===== src/rtl/cm0_dap_cdc_rx_handshake.sv =====
// Receive end of the DAP 4-phase REQ/ACK crossing: synchronises REQ, captures the data bus into a one-entry buffer.
// Optional even-parity check on the captured word is enabled by defining CM0_DAP_CDC_RX_PARITY_EN.
module cm0_dap_cdc_rx_handshake #(
    parameter int PRESENT     = 1,
    parameter int WIDTH       = 32,
    parameter int SYNC_STAGES = 2
) (
    input  logic             CLK,
    input  logic             RESET,
    input  logic             REQASYNC,
    input  logic [WIDTH-1:0] DATAASYNC,
`ifdef CM0_DAP_CDC_RX_PARITY_EN
    input  logic             PARASYNC,
    output logic             RPARERR,
`endif
    output logic             ACKOUT,
    output logic [WIDTH-1:0] RDATA,
    output logic             RVALID,
    input  logic             RREADY
);

    typedef enum logic {
        IDLE   = 1'b0,
        WAITLO = 1'b1
    } state_t;

    generate
        if (PRESENT != 0) begin : g_rx
            logic [SYNC_STAGES-1:0] sync_reg;
            logic                   req_s;
            state_t                 state_reg, state_next;
            logic                   ack_reg, ack_next;
            logic                   rvalid_reg, rvalid_next;
            logic [WIDTH-1:0]       rdata_reg;
            logic                   capture;
            logic                   buf_free;

            always_ff @(posedge CLK or posedge RESET) begin
                if (RESET) begin
                    sync_reg <= '0;
                end else begin
                    sync_reg <= {sync_reg[SYNC_STAGES-2:0], REQASYNC};
                end
            end

            assign req_s    = sync_reg[SYNC_STAGES-1];
            assign buf_free = !rvalid_reg || RREADY;

            always_comb begin
                state_next = state_reg;
                ack_next   = ack_reg;
                capture    = 1'b0;
                case (state_reg)
                    IDLE: begin
                        ack_next = 1'b0;
                        if (req_s && buf_free) begin
                            capture    = 1'b1;
                            ack_next   = 1'b1;
                            state_next = WAITLO;
                        end
                    end
                    WAITLO: begin
                        ack_next = 1'b1;
                        if (!req_s) begin
                            ack_next   = 1'b0;
                            state_next = IDLE;
                        end
                    end
                    default: begin
                        ack_next   = 1'b0;
                        state_next = IDLE;
                    end
                endcase
            end

            // A capture on the same edge as a consume keeps RVALID high (no bubble).
            assign rvalid_next = capture || (rvalid_reg && !RREADY);

            always_ff @(posedge CLK or posedge RESET) begin
                if (RESET) begin
                    state_reg  <= IDLE;
                    ack_reg    <= 1'b0;
                    rvalid_reg <= 1'b0;
                    rdata_reg  <= '0;
                end else begin
                    state_reg  <= state_next;
                    ack_reg    <= ack_next;
                    rvalid_reg <= rvalid_next;
                    if (capture) begin
                        rdata_reg <= DATAASYNC;
                    end
                end
            end

            assign ACKOUT = ack_reg;
            assign RVALID = rvalid_reg;
            assign RDATA  = rdata_reg;

`ifdef CM0_DAP_CDC_RX_PARITY_EN
            logic parerr_reg;

            always_ff @(posedge CLK or posedge RESET) begin
                if (RESET) begin
                    parerr_reg <= 1'b0;
                end else if (capture) begin
                    parerr_reg <= ^{DATAASYNC, PARASYNC};
                end
            end

            assign RPARERR = parerr_reg;
`endif
        end else begin : g_absent
            logic unused_inputs;

            assign unused_inputs = ^{CLK, RESET, REQASYNC, DATAASYNC, RREADY};
            assign ACKOUT        = 1'b0;
            assign RVALID        = 1'b0;
            assign RDATA         = '0;
`ifdef CM0_DAP_CDC_RX_PARITY_EN
            logic unused_parity;

            assign unused_parity = PARASYNC;
            assign RPARERR       = 1'b0;
`endif
        end
    endgenerate

endmodule

===== config.mk =====
export PLATFORM = ihp-sg13g2
export DESIGN_NAME = cm0_dap_cdc_rx_handshake
export DESIGN_NICKNAME = d
export VERILOG_FILES = /design/src/rtl/cm0_dap_cdc_rx_handshake.sv
export SDC_FILE = /design/constraint.sdc
export NUM_CORES = 1
export LEC_CHECK = 0
export ABC_AREA = 1
export BUFFER_PORTS_ARGS = -buffer_cell sg13g2_buf_4
export CAP_MARGIN = 20
export CORE_ASPECT_RATIO = 0.75
export CORE_MARGIN = 20
export CORE_UTILIZATION = 54
export CTS_BUF_LIST = sg13g2_buf_8
export CTS_CLUSTER_DIAMETER = 50
export DETAILED_ROUTE_END_ITERATION = 16
export PLACE_DENSITY = 0.89
export SYNTH_ARGS = -nofsm -noshare
export SYNTH_HDL_FRONTEND = slang
export SYNTH_SLANG_ARGS = --single-unit

===== constraint.sdc =====
create_clock -name CLK -period 2.4 [get_ports CLK]
set_input_delay 0.24 -clock CLK [delete_from_list [all_inputs] [get_ports CLK]]
set_output_delay 0.24 -clock CLK [all_outputs]
set_load 0.05 [all_outputs]

# ---- After elaboration in Yosys (flattened, before gate mapping)
# Index checks and enable logic that the tools add are counted.
dict set report op_classes {
  n_reduce_logical 6
  mux 4
  bitwise 1
}
# operator n
set ops {}
lappend ops {{1-bit 2-to-1 mux} 3}
lappend ops {{1-bit logical AND} 2}
lappend ops {{1-bit logical NOT} 2}
lappend ops {{1-bit logical OR} 2}
lappend ops {{1-bit one-hot mux with 2 select lines} 1}
lappend ops {{1-bit NOT} 1}
dict set report totals {
  reg_bits 36
  word_cells 15
}

# ---- Longest topological paths before layout
# Gate-level depths: netlist of the first run.
dict set report logic_depth {
  word_depth 6
  ltp_mapped 6
}

# ---- Worst setup path before layout of the first run
# No wires, ideal clock.
dict set report synth_timing {
  kind {register to register}
  from {register ACKOUT (netlist name)}
  to {register g_rx.rdata_reg[0], in the netlist RDATA[0]}
  synth_period_minus_slack_ps 884
  n_path_buf 1
  path_stages_with_launch 6
  t_arrival_ps 764
  slack_ps 1516
  path_cell_list {dfrbpq_1 -> nor2_2 -> nand2_2 -> buf_8 -> nand2_2 -> nand2_1}
}
# item line_no
set synth_lines {}
lappend synth_lines {{end signal: assignment} 84} ;# rdata_reg <= '0;
lappend synth_lines {{end signal: assignment} 90} ;# rdata_reg <= DATAASYNC;
lappend synth_lines {{end: declaration} 34} ;# logic [WIDTH-1:0] rdata_reg;

# ---- Final worst setup path of the first run
dict set report layout_timing {
  from {register g_rx.sync_reg[1]}
  to {register g_rx.rdata_reg[19], in the netlist RDATA[19]}
}
dict set report layout_via {
  elab_chain_cells 3
}
# item line_no
set layout_lines {}
lappend layout_lines {{start: declaration} 29} ;# logic [SYNC_STAGES-1:0] sync_reg;
lappend layout_lines {{start signal: assignment} 42} ;# sync_reg <= {sync_reg[SYNC_STAGES-2:0], REQASYNC};
lappend layout_lines {{1-bit logical AND} 56} ;# if (req_s && buf_free) begin
lappend layout_lines {{1-bit 2-to-1 mux} 56}
lappend layout_lines {{1-bit 2-to-1 mux} 53} ;# case (state_reg)
# Every way passes these cells.
# A chain may end at the register's enable or synchronous reset.

==> run metrics, run 1 <==
Clk Latency, worst-skew pair 0.17 ns; RSZ-0062 raised after global routing no; Worst-path clk slew 0.03 ns; pwr dens 452 nW/um2; final setup violation count 0; CTS HTree Levels 3; XOR/XNOR Fraction of Synth Area 0%; Root Buffer buf_8; dpl cells 229; Syn-to-layout area delta 44.4%; simple-gate share of the synthesized area 32.2%; P_leak 0.0794 uW; CP Capture Type register; worst hold slack 0.161 ns; combinational power share 22.9%; die span in x 124 um; register area share after synthesis 62.4%; Num CTS Buffers 9; Core ar. 4710 um2; Max Cap Viol 0; Fin Setup TNS 0 ns; CP peak stage delay 0.20 ns; R2R Setup Slk 1.25 ns; synthesized flop and latch total 36; Critical-path top delay cell dfrbpq_1; cell mode on critical path buf_1; Ys Warns 1; diode count 0; postcts setup bufs 0; CP delay by family, top buffers and inverters; Net Sw Frac 25.4%; nets@finish 276; share of post-route cells with drive strength above 1 46.3%; Remaining Overflow, GRT 0; pins over their fanout limit 0; status finished, final reports clean; synth unique cells 12; Hold WC Path Type in -> reg; PortBufs 69; final hold viol count 0; worst-path cell chain inv_4 -> nor2_2 -> buf_1 -> buf_1 -> buf_1 -> nand3_1 -> nand2_1; gr usage total 7.49%; Final HPWL DP 5430 um; Cell Area, Synth 2830 um2; DR iter-0 viols 71; syn nets 186; compound-gate portion of the synthesized area 0.321%; crit-path max FO 8; Clk pwr share 23.9%; Clock Sinks 36; GPL Wtd Cong 0.575; final core utilization 86.6%; fmax 866 MHz; largest net degree at the start of global routing 9; P_int 1380 uW; I/O pin cnt 70; kind of critical path reg -> reg; Final min period 1.15 ns; post-route ant nets 0; CTS max path bufs 2; placed inst area 3840 um2; CTS tree built; largest family of logic cells by synthesized area simple AND/OR/NAND/NOR gates; Slew Viols, Final 0; Post-Syn Area per Cell 18.8 um2; Largest register FFs 32; final period utilization 48.1%; vias in the first global route 1383; CP startpoint kind register; Starting Density 60.0%; drt pass-1 iters 4; total number of vias 1333; Worst EP arrival 1.20 ns; total die area 12700 um2; Crit path required time 2.45 ns; first-pass GRT wire length 10200 um; chip height 103 um; Design Area, Final 4080 um2; cells after synthesis 150; drc violations 0; Post-CTS Resized 0; Hold Path Origin REQASYNC; NetSw 469 uW; hold_buf cts 0; vias per inst 5.51; Detailed Route WL 6610 um; FP Rows 15; initial antenna violation count 0; Crit. Startpoint g_rx.sync_reg[1]; Tapcells 0; Reg-to-Reg Start g_rx.sync_reg[1]; Layout Cells excl Fill 242; CP bufs+invs 4; Max VDD drop 3900 uV; mux share of post-synthesis cell area 0%; slew at the pin closest to its max-slew limit 0.249 ns; drt wl/cell 27.3 um; Max Clock Skew 0.00216 ns; Slew headroom 90.1%; Flop pwr share 53.2%
-- per-layer routing --
layer | wire length (um) | global-route usage [%]
Metal2 | 4010 | 21.6
Metal3 | 2470 | 9.93
Metal4 | 133 | 0
Metal5 | 0 | 0
-- worst reg2reg max path: stages (launching register included) --
cell and delay, ns:
dfrbpq_1 0.20, inv_4 0.04, nor2_2 0.12, buf_1 0.16, buf_1 0.15, buf_1 0.18, nand3_1 0.13, nand2_1 0.06
-- power groups by stage --
stage               Clock [uW]  Sequential, uW  Combinational, uW
finish                     441             982                422
global route               469             989                445
CTS                        444             982                428
detailed placement           0             986                426
global placement             0             983                415
floorplan                    0            1140               88.6
-- layout make-up --
class / instances / area [um2]
Clock buffer: 9 / 212
Clock inverter: 4 / 21.8
Fill cell: 169 / 630
Inverter: 3 / 21.8
Multi-Input combinational cell: 102 / 920
Sequential cell: 36 / 1760
Timing Repair Buffer: 88 / 1140
-- kinds of logic after synthesis --
group | count (synthesis)
flops | 36
buf+inv | 12
simple gates | 101
compound gates | 1
-- synthesized netlist by cell type --
cell type / number / area (um2)
nand2_2: 32 / 348
buf_2: 3 / 27.2
inv_1: 2 / 10.9
nand2_1: 34 / 247
o21ai_1: 1 / 9.07
buf_8: 3 / 70.8
dfrbpq_1: 36 / 1760
buf_1: 3 / 21.8
nor2_1: 2 / 14.5
inv_4: 1 / 10.9
nor2_2: 1 / 10.9
nand3_1: 32 / 290
-- metrics by stage --
| stage | total power [uW] | setup WS, ns |
|---|---|---|
| after floorplan | 1230 | 1.33 |
| after global placement | 1400 | 1.19 |
| after detailed placement | 1410 | 1.15 |
| after CTS | 1850 | 1.24 |
| after global routing | 1900 | 1.12 |
| final | 1840 | 1.25 |
-- worst paths after layout --
path                               endpoint  cells past startpoint
max                               RDATA[19]                      7
min                        g_rx.sync_reg[0]                      1
max reg2reg                       RDATA[19]                      7
min reg2reg                g_rx.sync_reg[1]                      0
max in group asynchronous          RDATA[8]                      4
min in group asynchronous         RDATA[25]                      2
-- layout by cell type, fill, tap and decap left out --
cell	count
nand2_2	32
o21ai_1	1
buf_8	9
nand2_1	34
inv_1	6
buf_1	19
nor2_1	2
nand3_1	32
buf_4	69
dfrbpq_1	36
nor2_2	1
inv_4	1
No activity file was read; power rests on OpenSTA's default activity.
==> run 2, diff against run 1 <==
CORE_UTILIZATION = 45   (was 54)
PLACE_DENSITY = 0.79   (was 0.89)
clock period = 0.9 ns   (was 2.4 ns; I/O delays follow)
==> run 2 against run 1 <==
Effect of this change:
- sequential power increased to 2.7 times the previous value
- die area increased by 13%
- sequential share of layout area decreased by 1.2 points
- register-to-register slack got worse by 1.2 ns
- highest routed layer unchanged
- wire length decreased by 1.2%
- largest cell class unchanged
- sequential cell count unchanged
- cell count increased by 4.5%
- global-route usage decreased by 0.78 points
==> run metrics, run 2 (same netlist as run 1, synthesis figures left out) <==
CTS HTree Levels 3 (unchanged); grt Metal3 use 10.3% (was 9.93%); Final HPWL DP 5410 um (was 5430 um); largest net degree at the start of global routing 9 (unchanged); total die area 14300 um2 (was 12700 um2); CP bufs+invs 3 (was 4); kind of critical path reg -> reg (unchanged); pins over their fanout limit 0 (unchanged); worst r2r dst RDATA[28] (was RDATA[19]); Syn-to-layout area delta 48.5% (was 44.4%); GPL Wtd Cong 0.558 (was 0.575); Layout Cells excl Fill 253 (was 242); Num CTS Buffers 9 (unchanged); Root Buffer buf_8 (unchanged); PortBufs 69 (unchanged); Slew headroom 90.6% (was 90.1%); critical path depth 6 (was 7); CTS max path bufs 2 (unchanged); WL Metal2 3620 um (was 4010 um); nets@finish 287 (was 276); Metal4 WL 81 um (was 133 um); RSZ-0062 raised after global routing no (unchanged); Critical-path top delay cell dfrbpq_1 (unchanged); post-route ant nets 0 (unchanged); Fin Setup TNS 0 ns (unchanged); Power Total 4940 uW (was 1840 uW); GRT Metal2 Usage 17.5% (was 21.6%); die span in x 131 um (was 124 um); CTS tree built (unchanged); Remaining Overflow, GRT 0 (unchanged); CP peak stage delay 0.19 ns (was 0.20 ns); pwr dens 1180 nW/um2 (was 452 nW/um2); Max VDD drop 8730 uV (was 3900 uV); initial antenna violation count 0 (unchanged); Detailed Route WL 6530 um (was 6610 um); fmax 1210 MHz (was 866 MHz); Hold WC Path Type in -> reg (unchanged); most common cell after layout, fill and taps aside buf_4 (unchanged); most frequent cells in the layout buf_4, dfrbpq_1, nand2_1, nand2_2, nand3_1 (unchanged); worst-path cell chain inv_4 -> nor2_2 -> buf_4 -> buf_2 -> nand3_1 -> nand2_1 (was inv_4 -> nor2_2 -> buf_1 -> buf_1 -> buf_1 -> nand3_1 -> nand2_1); first-pass GRT wire length 10300 um (was 10200 um); Worst-path clk slew 0.03 ns (about the same); Tapcells 0 (unchanged); GRT busiest layer Metal2 (unchanged); share of post-route cells with drive strength above 1 49.0% (was 46.3%); P_leak 0.142 uW (was 0.0794 uW); CP Capture Type register (unchanged); Slew Viols, Final 0 (unchanged); DR iter-0 viols 56 (was 71); Max Clock Skew 0.00162 ns (was 0.00216 ns); slew at the pin closest to its max-slew limit 0.236 ns (was 0.249 ns); vias per inst 5.20 (was 5.51); CP delay by family, top buffers and inverters (unchanged); Reg2Reg Depth 6 (was 7); CP startpoint kind register (unchanged); R2R Setup Slk 0.07 ns (was 1.25 ns); routed wl Metal3 2820 um (was 2470 um); drc violations 0 (unchanged); total number of vias 1315 (was 1333); drt wl/cell 25.8 um (was 27.3 um); worst hold slack 0.0921 ns (was 0.161 ns); capture point of the worst path RDATA[28] (was RDATA[19]); gr usage total 6.71% (was 7.49%); Core ar. 5860 um2 (was 4710 um2); status finished, final reports clean (unchanged); chip height 109 um (was 103 um); Clk Latency, worst-skew pair 0.17 ns (about the same); Clock Sinks 36 (unchanged); Largest register FFs 32 (unchanged); I/O pin cnt 70 (unchanged); diode count 0 (unchanged); final setup violation count 0 (unchanged); vias in the first global route 1436 (was 1383); final hold viol count 0 (unchanged); Crit. Startpoint g_rx.sync_reg[1] (unchanged); dpl cells 236 (was 229); Final min period 0.827 ns (was 1.15 ns); crit-path max FO 6 (was 8); Crit path required time 0.95 ns (was 2.45 ns); FP Rows 17 (was 15); GRT Metal4 Usage 0% (unchanged); final period utilization 91.9% (was 48.1%); Max Cap Viol 0 (unchanged); Starting Density 48.2% (was 60.0%); drt pass-1 iters 4 (unchanged); Worst EP arrival 0.88 ns (was 1.20 ns); Reg-to-Reg Start g_rx.sync_reg[1] (unchanged)
## run 2: cell types whose count changed in the layout (fill, tap and decap cells not counted), sizes merged
| cell | before | now |
|---|---|---|
| buf | 97 | 107 |
| dlygate4sd3 | 0 | 1 |
## run 2: cell type report
class                   instances  area [um2]
clock buffers                   9         212
clock inverters                 4        21.8
repair buffers                 99        1250
inverters                       3        23.6
multi-input cells             102         920
fillers                       271        1670
flip-flops and latches         36        1760
## run 2: worst min path at each step
| stage | startpoint | to | slack, ns | depth (start not counted) |
|---|---|---|---|---|
| after floorplan | REQASYNC | g_rx.sync_reg[0] | 0.12 | 0 |
| after global placement | REQASYNC | g_rx.sync_reg[0] | 0.18 | 1 |
| after detailed placement | REQASYNC | g_rx.sync_reg[0] | 0.18 | 1 |
| after CTS | DATAASYNC[31] | RDATA[31] | 0.08 | 3 |
| after global routing | DATAASYNC[31] | RDATA[31] | 0.08 | 3 |
| final | DATAASYNC[31] | RDATA[31] | 0.09 | 3 |
## run 2: per-stage QoR
step | util [%] | area [um2] | setup slack [ns]
global placement | 66.7 | 3910 | 0.0372
finish | 71.6 | 4190 | 0.0732
detailed placement | 66.7 | 3910 | -0.00281
CTS | 71.0 | 4160 | 0.00745
global route | 71.6 | 4190 | 0.00219
floorplan | - | 2830 | 0.0157
## run 2: routing by layer
layer | vias up | part of all wire [%]
Metal1 | 715 | -
Metal2 | 584 | 56
Metal3 | 16 | 43
Metal4 | 0 | 1.2
Metal5 | - | 0
## run 2: worst min-delay path, stage by stage
cell and delay (ns):
buf_4 0.06, nand3_1 0.04, nand2_1 0.04
## run 2: power by group
| part | switching, uW | total [uW] | internal [uW] |
|---|---|---|---|
| combinational | 689 | 1140 | 453 |
| clock | 438 | 1180 | 746 |
| sequential | 122 | 2610 | 2490 |
| total | 1250 | 4940 | 3690 |
## run 2: timing repair
item,4_1_cts,5_1_grt
setup endpoints to repair,3,24
setup buffers,0,3
resized for setup,1,6
hold buffers,1,0
pin swaps,0,1
endpoints found under the hold margin,1,0
==> run 3, diff against run 2 <==
CORE_UTILIZATION = 54   (was 45)
PLACE_DENSITY = 0.89   (was 0.79)
clock period = 1 ns   (was 0.9 ns; I/O delays follow)
==> run 3 against run 2 <==
Effect of this change:
- count of clock-buffer cells in the layout unchanged
- critical path type unchanged
- sequential cell count unchanged
- highest routed layer unchanged
- non-clock buffer count decreased by 6
==> run metrics, run 3 (same netlist as run 1, synthesis figures left out) <==
status finished, final reports clean (unchanged); pins over their fanout limit 0 (unchanged); Core ar. 4710 um2 (was 5860 um2); fmax 1070 MHz (was 1210 MHz); GPL Wtd Cong 0.577 (was 0.558); Largest register FFs 32 (unchanged); largest net degree at the start of global routing 9 (unchanged); CTS tree built (unchanged); routed wl Metal3 2910 um (was 2820 um); drt pass-1 iters 4 (unchanged); CP bufs+invs 2 (was 3); crit-path max FO 8 (was 6); most frequent cells in the layout buf_4, dfrbpq_1, nand2_1, nand2_2, nand3_1 (unchanged); slew at the pin closest to its max-slew limit 0.216 ns (was 0.236 ns); Clk Latency, worst-skew pair 0.17 ns (about the same); Starting Density 60.0% (was 48.2%); drc violations 0 (unchanged); worst hold slack 0.0217 ns (was 0.0921 ns); Remaining Overflow, GRT 0 (unchanged); kind of critical path reg -> reg (unchanged); P_leak 0.0796 uW (was 0.142 uW); postcts setup bufs 0 (unchanged); Critical-path top delay cell dfrbpq_1 (unchanged); WL Metal2 4610 um (was 3620 um); Worst-path clk slew 0.03 ns (about the same); Hold WC Path Type in -> reg (unchanged); nets@finish 281 (was 287); FF+latch area 1760 um2 (unchanged); I/O pin cnt 70 (unchanged); pwr dens 1060 nW/um2 (was 1180 nW/um2); Filler cells 132 (was 271); Root Buffer buf_8 (unchanged); diode count 0 (unchanged); PortBufs 69 (unchanged); vias per inst 5.73 (was 5.20); Syn-to-layout area delta 49.4% (was 48.5%); DR iter-0 viols 104 (was 56); multi-input logic area 920 um2 (unchanged); CP delay by family, top buffers and inverters (unchanged); die span in x 124 um (was 131 um); Worst EP arrival 0.98 ns (was 0.88 ns); Detailed Route WL 7650 um (was 6530 um); pre-CTS setup slack 0.0564 ns (was -0.00281 ns); CP Capture Type register (unchanged); Slew Viols, Final 0 (unchanged); Max Clock Skew 0.00321 ns (was 0.00162 ns); share of post-route cells with drive strength above 1 50.2% (was 49.0%); Max Cap Viol 0 (unchanged); final worst slack 0.0696 ns (was 0.0732 ns); RSZ-0062 raised after global routing no (unchanged); Clock Sinks 36 (unchanged); total die area 12700 um2 (was 14300 um2); Fin Setup TNS 0 ns (unchanged); Final min period 0.930 ns (was 0.827 ns); most common cell after layout, fill and taps aside buf_4 (unchanged); Num CTS Buffers 9 (unchanged); post-route ant nets 0 (unchanged); CTS HTree Levels 3 (unchanged); Final HPWL DP 6010 um (was 5410 um); Max VDD drop 9650 uV (was 8730 uV); Crit path required time 1.05 ns (was 0.95 ns); final setup violation count 0 (unchanged); first-pass GRT wire length 11600 um (was 10300 um); vias in the first global route 1494 (was 1436); final hold viol count 0 (unchanged); total number of vias 1416 (was 1315); FP Rows 15 (was 17); gr usage total 8.57% (was 6.71%); Slew headroom 91.4% (was 90.6%); Tapcells 0 (unchanged); CP startpoint kind register (unchanged); Metal4 WL 131 um (was 81 um); initial antenna violation count 0 (unchanged); final period utilization 93.0% (was 91.9%); CP peak stage delay 0.21 ns (was 0.19 ns); CTS max path bufs 2 (unchanged); drt wl/cell 31.0 um (was 25.8 um); chip height 103 um (was 109 um); worst-path cell chain nor2_2 -> buf_1 -> buf_2 -> nand3_1 -> nand2_1 (was inv_4 -> nor2_2 -> buf_4 -> buf_2 -> nand3_1 -> nand2_1)
-- run 3: per-layer routing --
metal | share of wire (%) | global-route usage [%] | up-vias
Metal3 | 38 | 11.4 | 21
Metal4 | 1.7 | 0 | 0
Metal1 | - | - | 700
Metal5 | 0 | 0 | -
Metal2 | 60 | 24.7 | 695
-- run 3: where the power goes --
part	switching, uW	internal (uW)	total (uW)
logic	649	417	1070
registers	120	2240	2360
clock network	389	671	1060
-- run 3: through the flow --
step | utilization (%) | power, uW | instance area, um2 | std cells
floorplan | - | 2940 | 2830 | 150
global placement | 84.6 | 3390 | 3980 | 234
detailed placement | 84.6 | 3440 | 3980 | 234
CTS | 89.6 | 4500 | 4220 | 247
global route | 89.6 | 4620 | 4220 | 247
finish | 89.6 | 4490 | 4220 | 247
-- run 3: cell type report --
class	count	area share, %
clock buffers	9	5.03
clock inverters	4	0.516
repair buffers	93	30.4
multi-input cells	102	21.8
flip-flops and latches	36	41.8
inverters	3	0.516
-- run 3: repair_timing --
action | 4_1_cts | 5_1_grt
resized for setup | 0 | 2
setup endpoints to repair | 0 | 9
hold buffers | 0 | 0
hold endpoints to repair | 0 | 0
-- run 3: path summary, 6_finish.rpt --
kind                                        from  slack [ns]  depth (start not counted)                to
worst max-delay path                      ACKOUT        0.07                          5         RDATA[21]
worst min-delay path                    REQASYNC        0.02                          1  g_rx.sync_reg[0]
worst max register to register            ACKOUT        0.07                          5         RDATA[21]
worst min register to register  g_rx.sync_reg[0]        0.20                          0  g_rx.sync_reg[1]
max in group asynchronous                  RESET        0.42                          4          RDATA[6]
min in group asynchronous                  RESET        0.31                          2         RDATA[18]
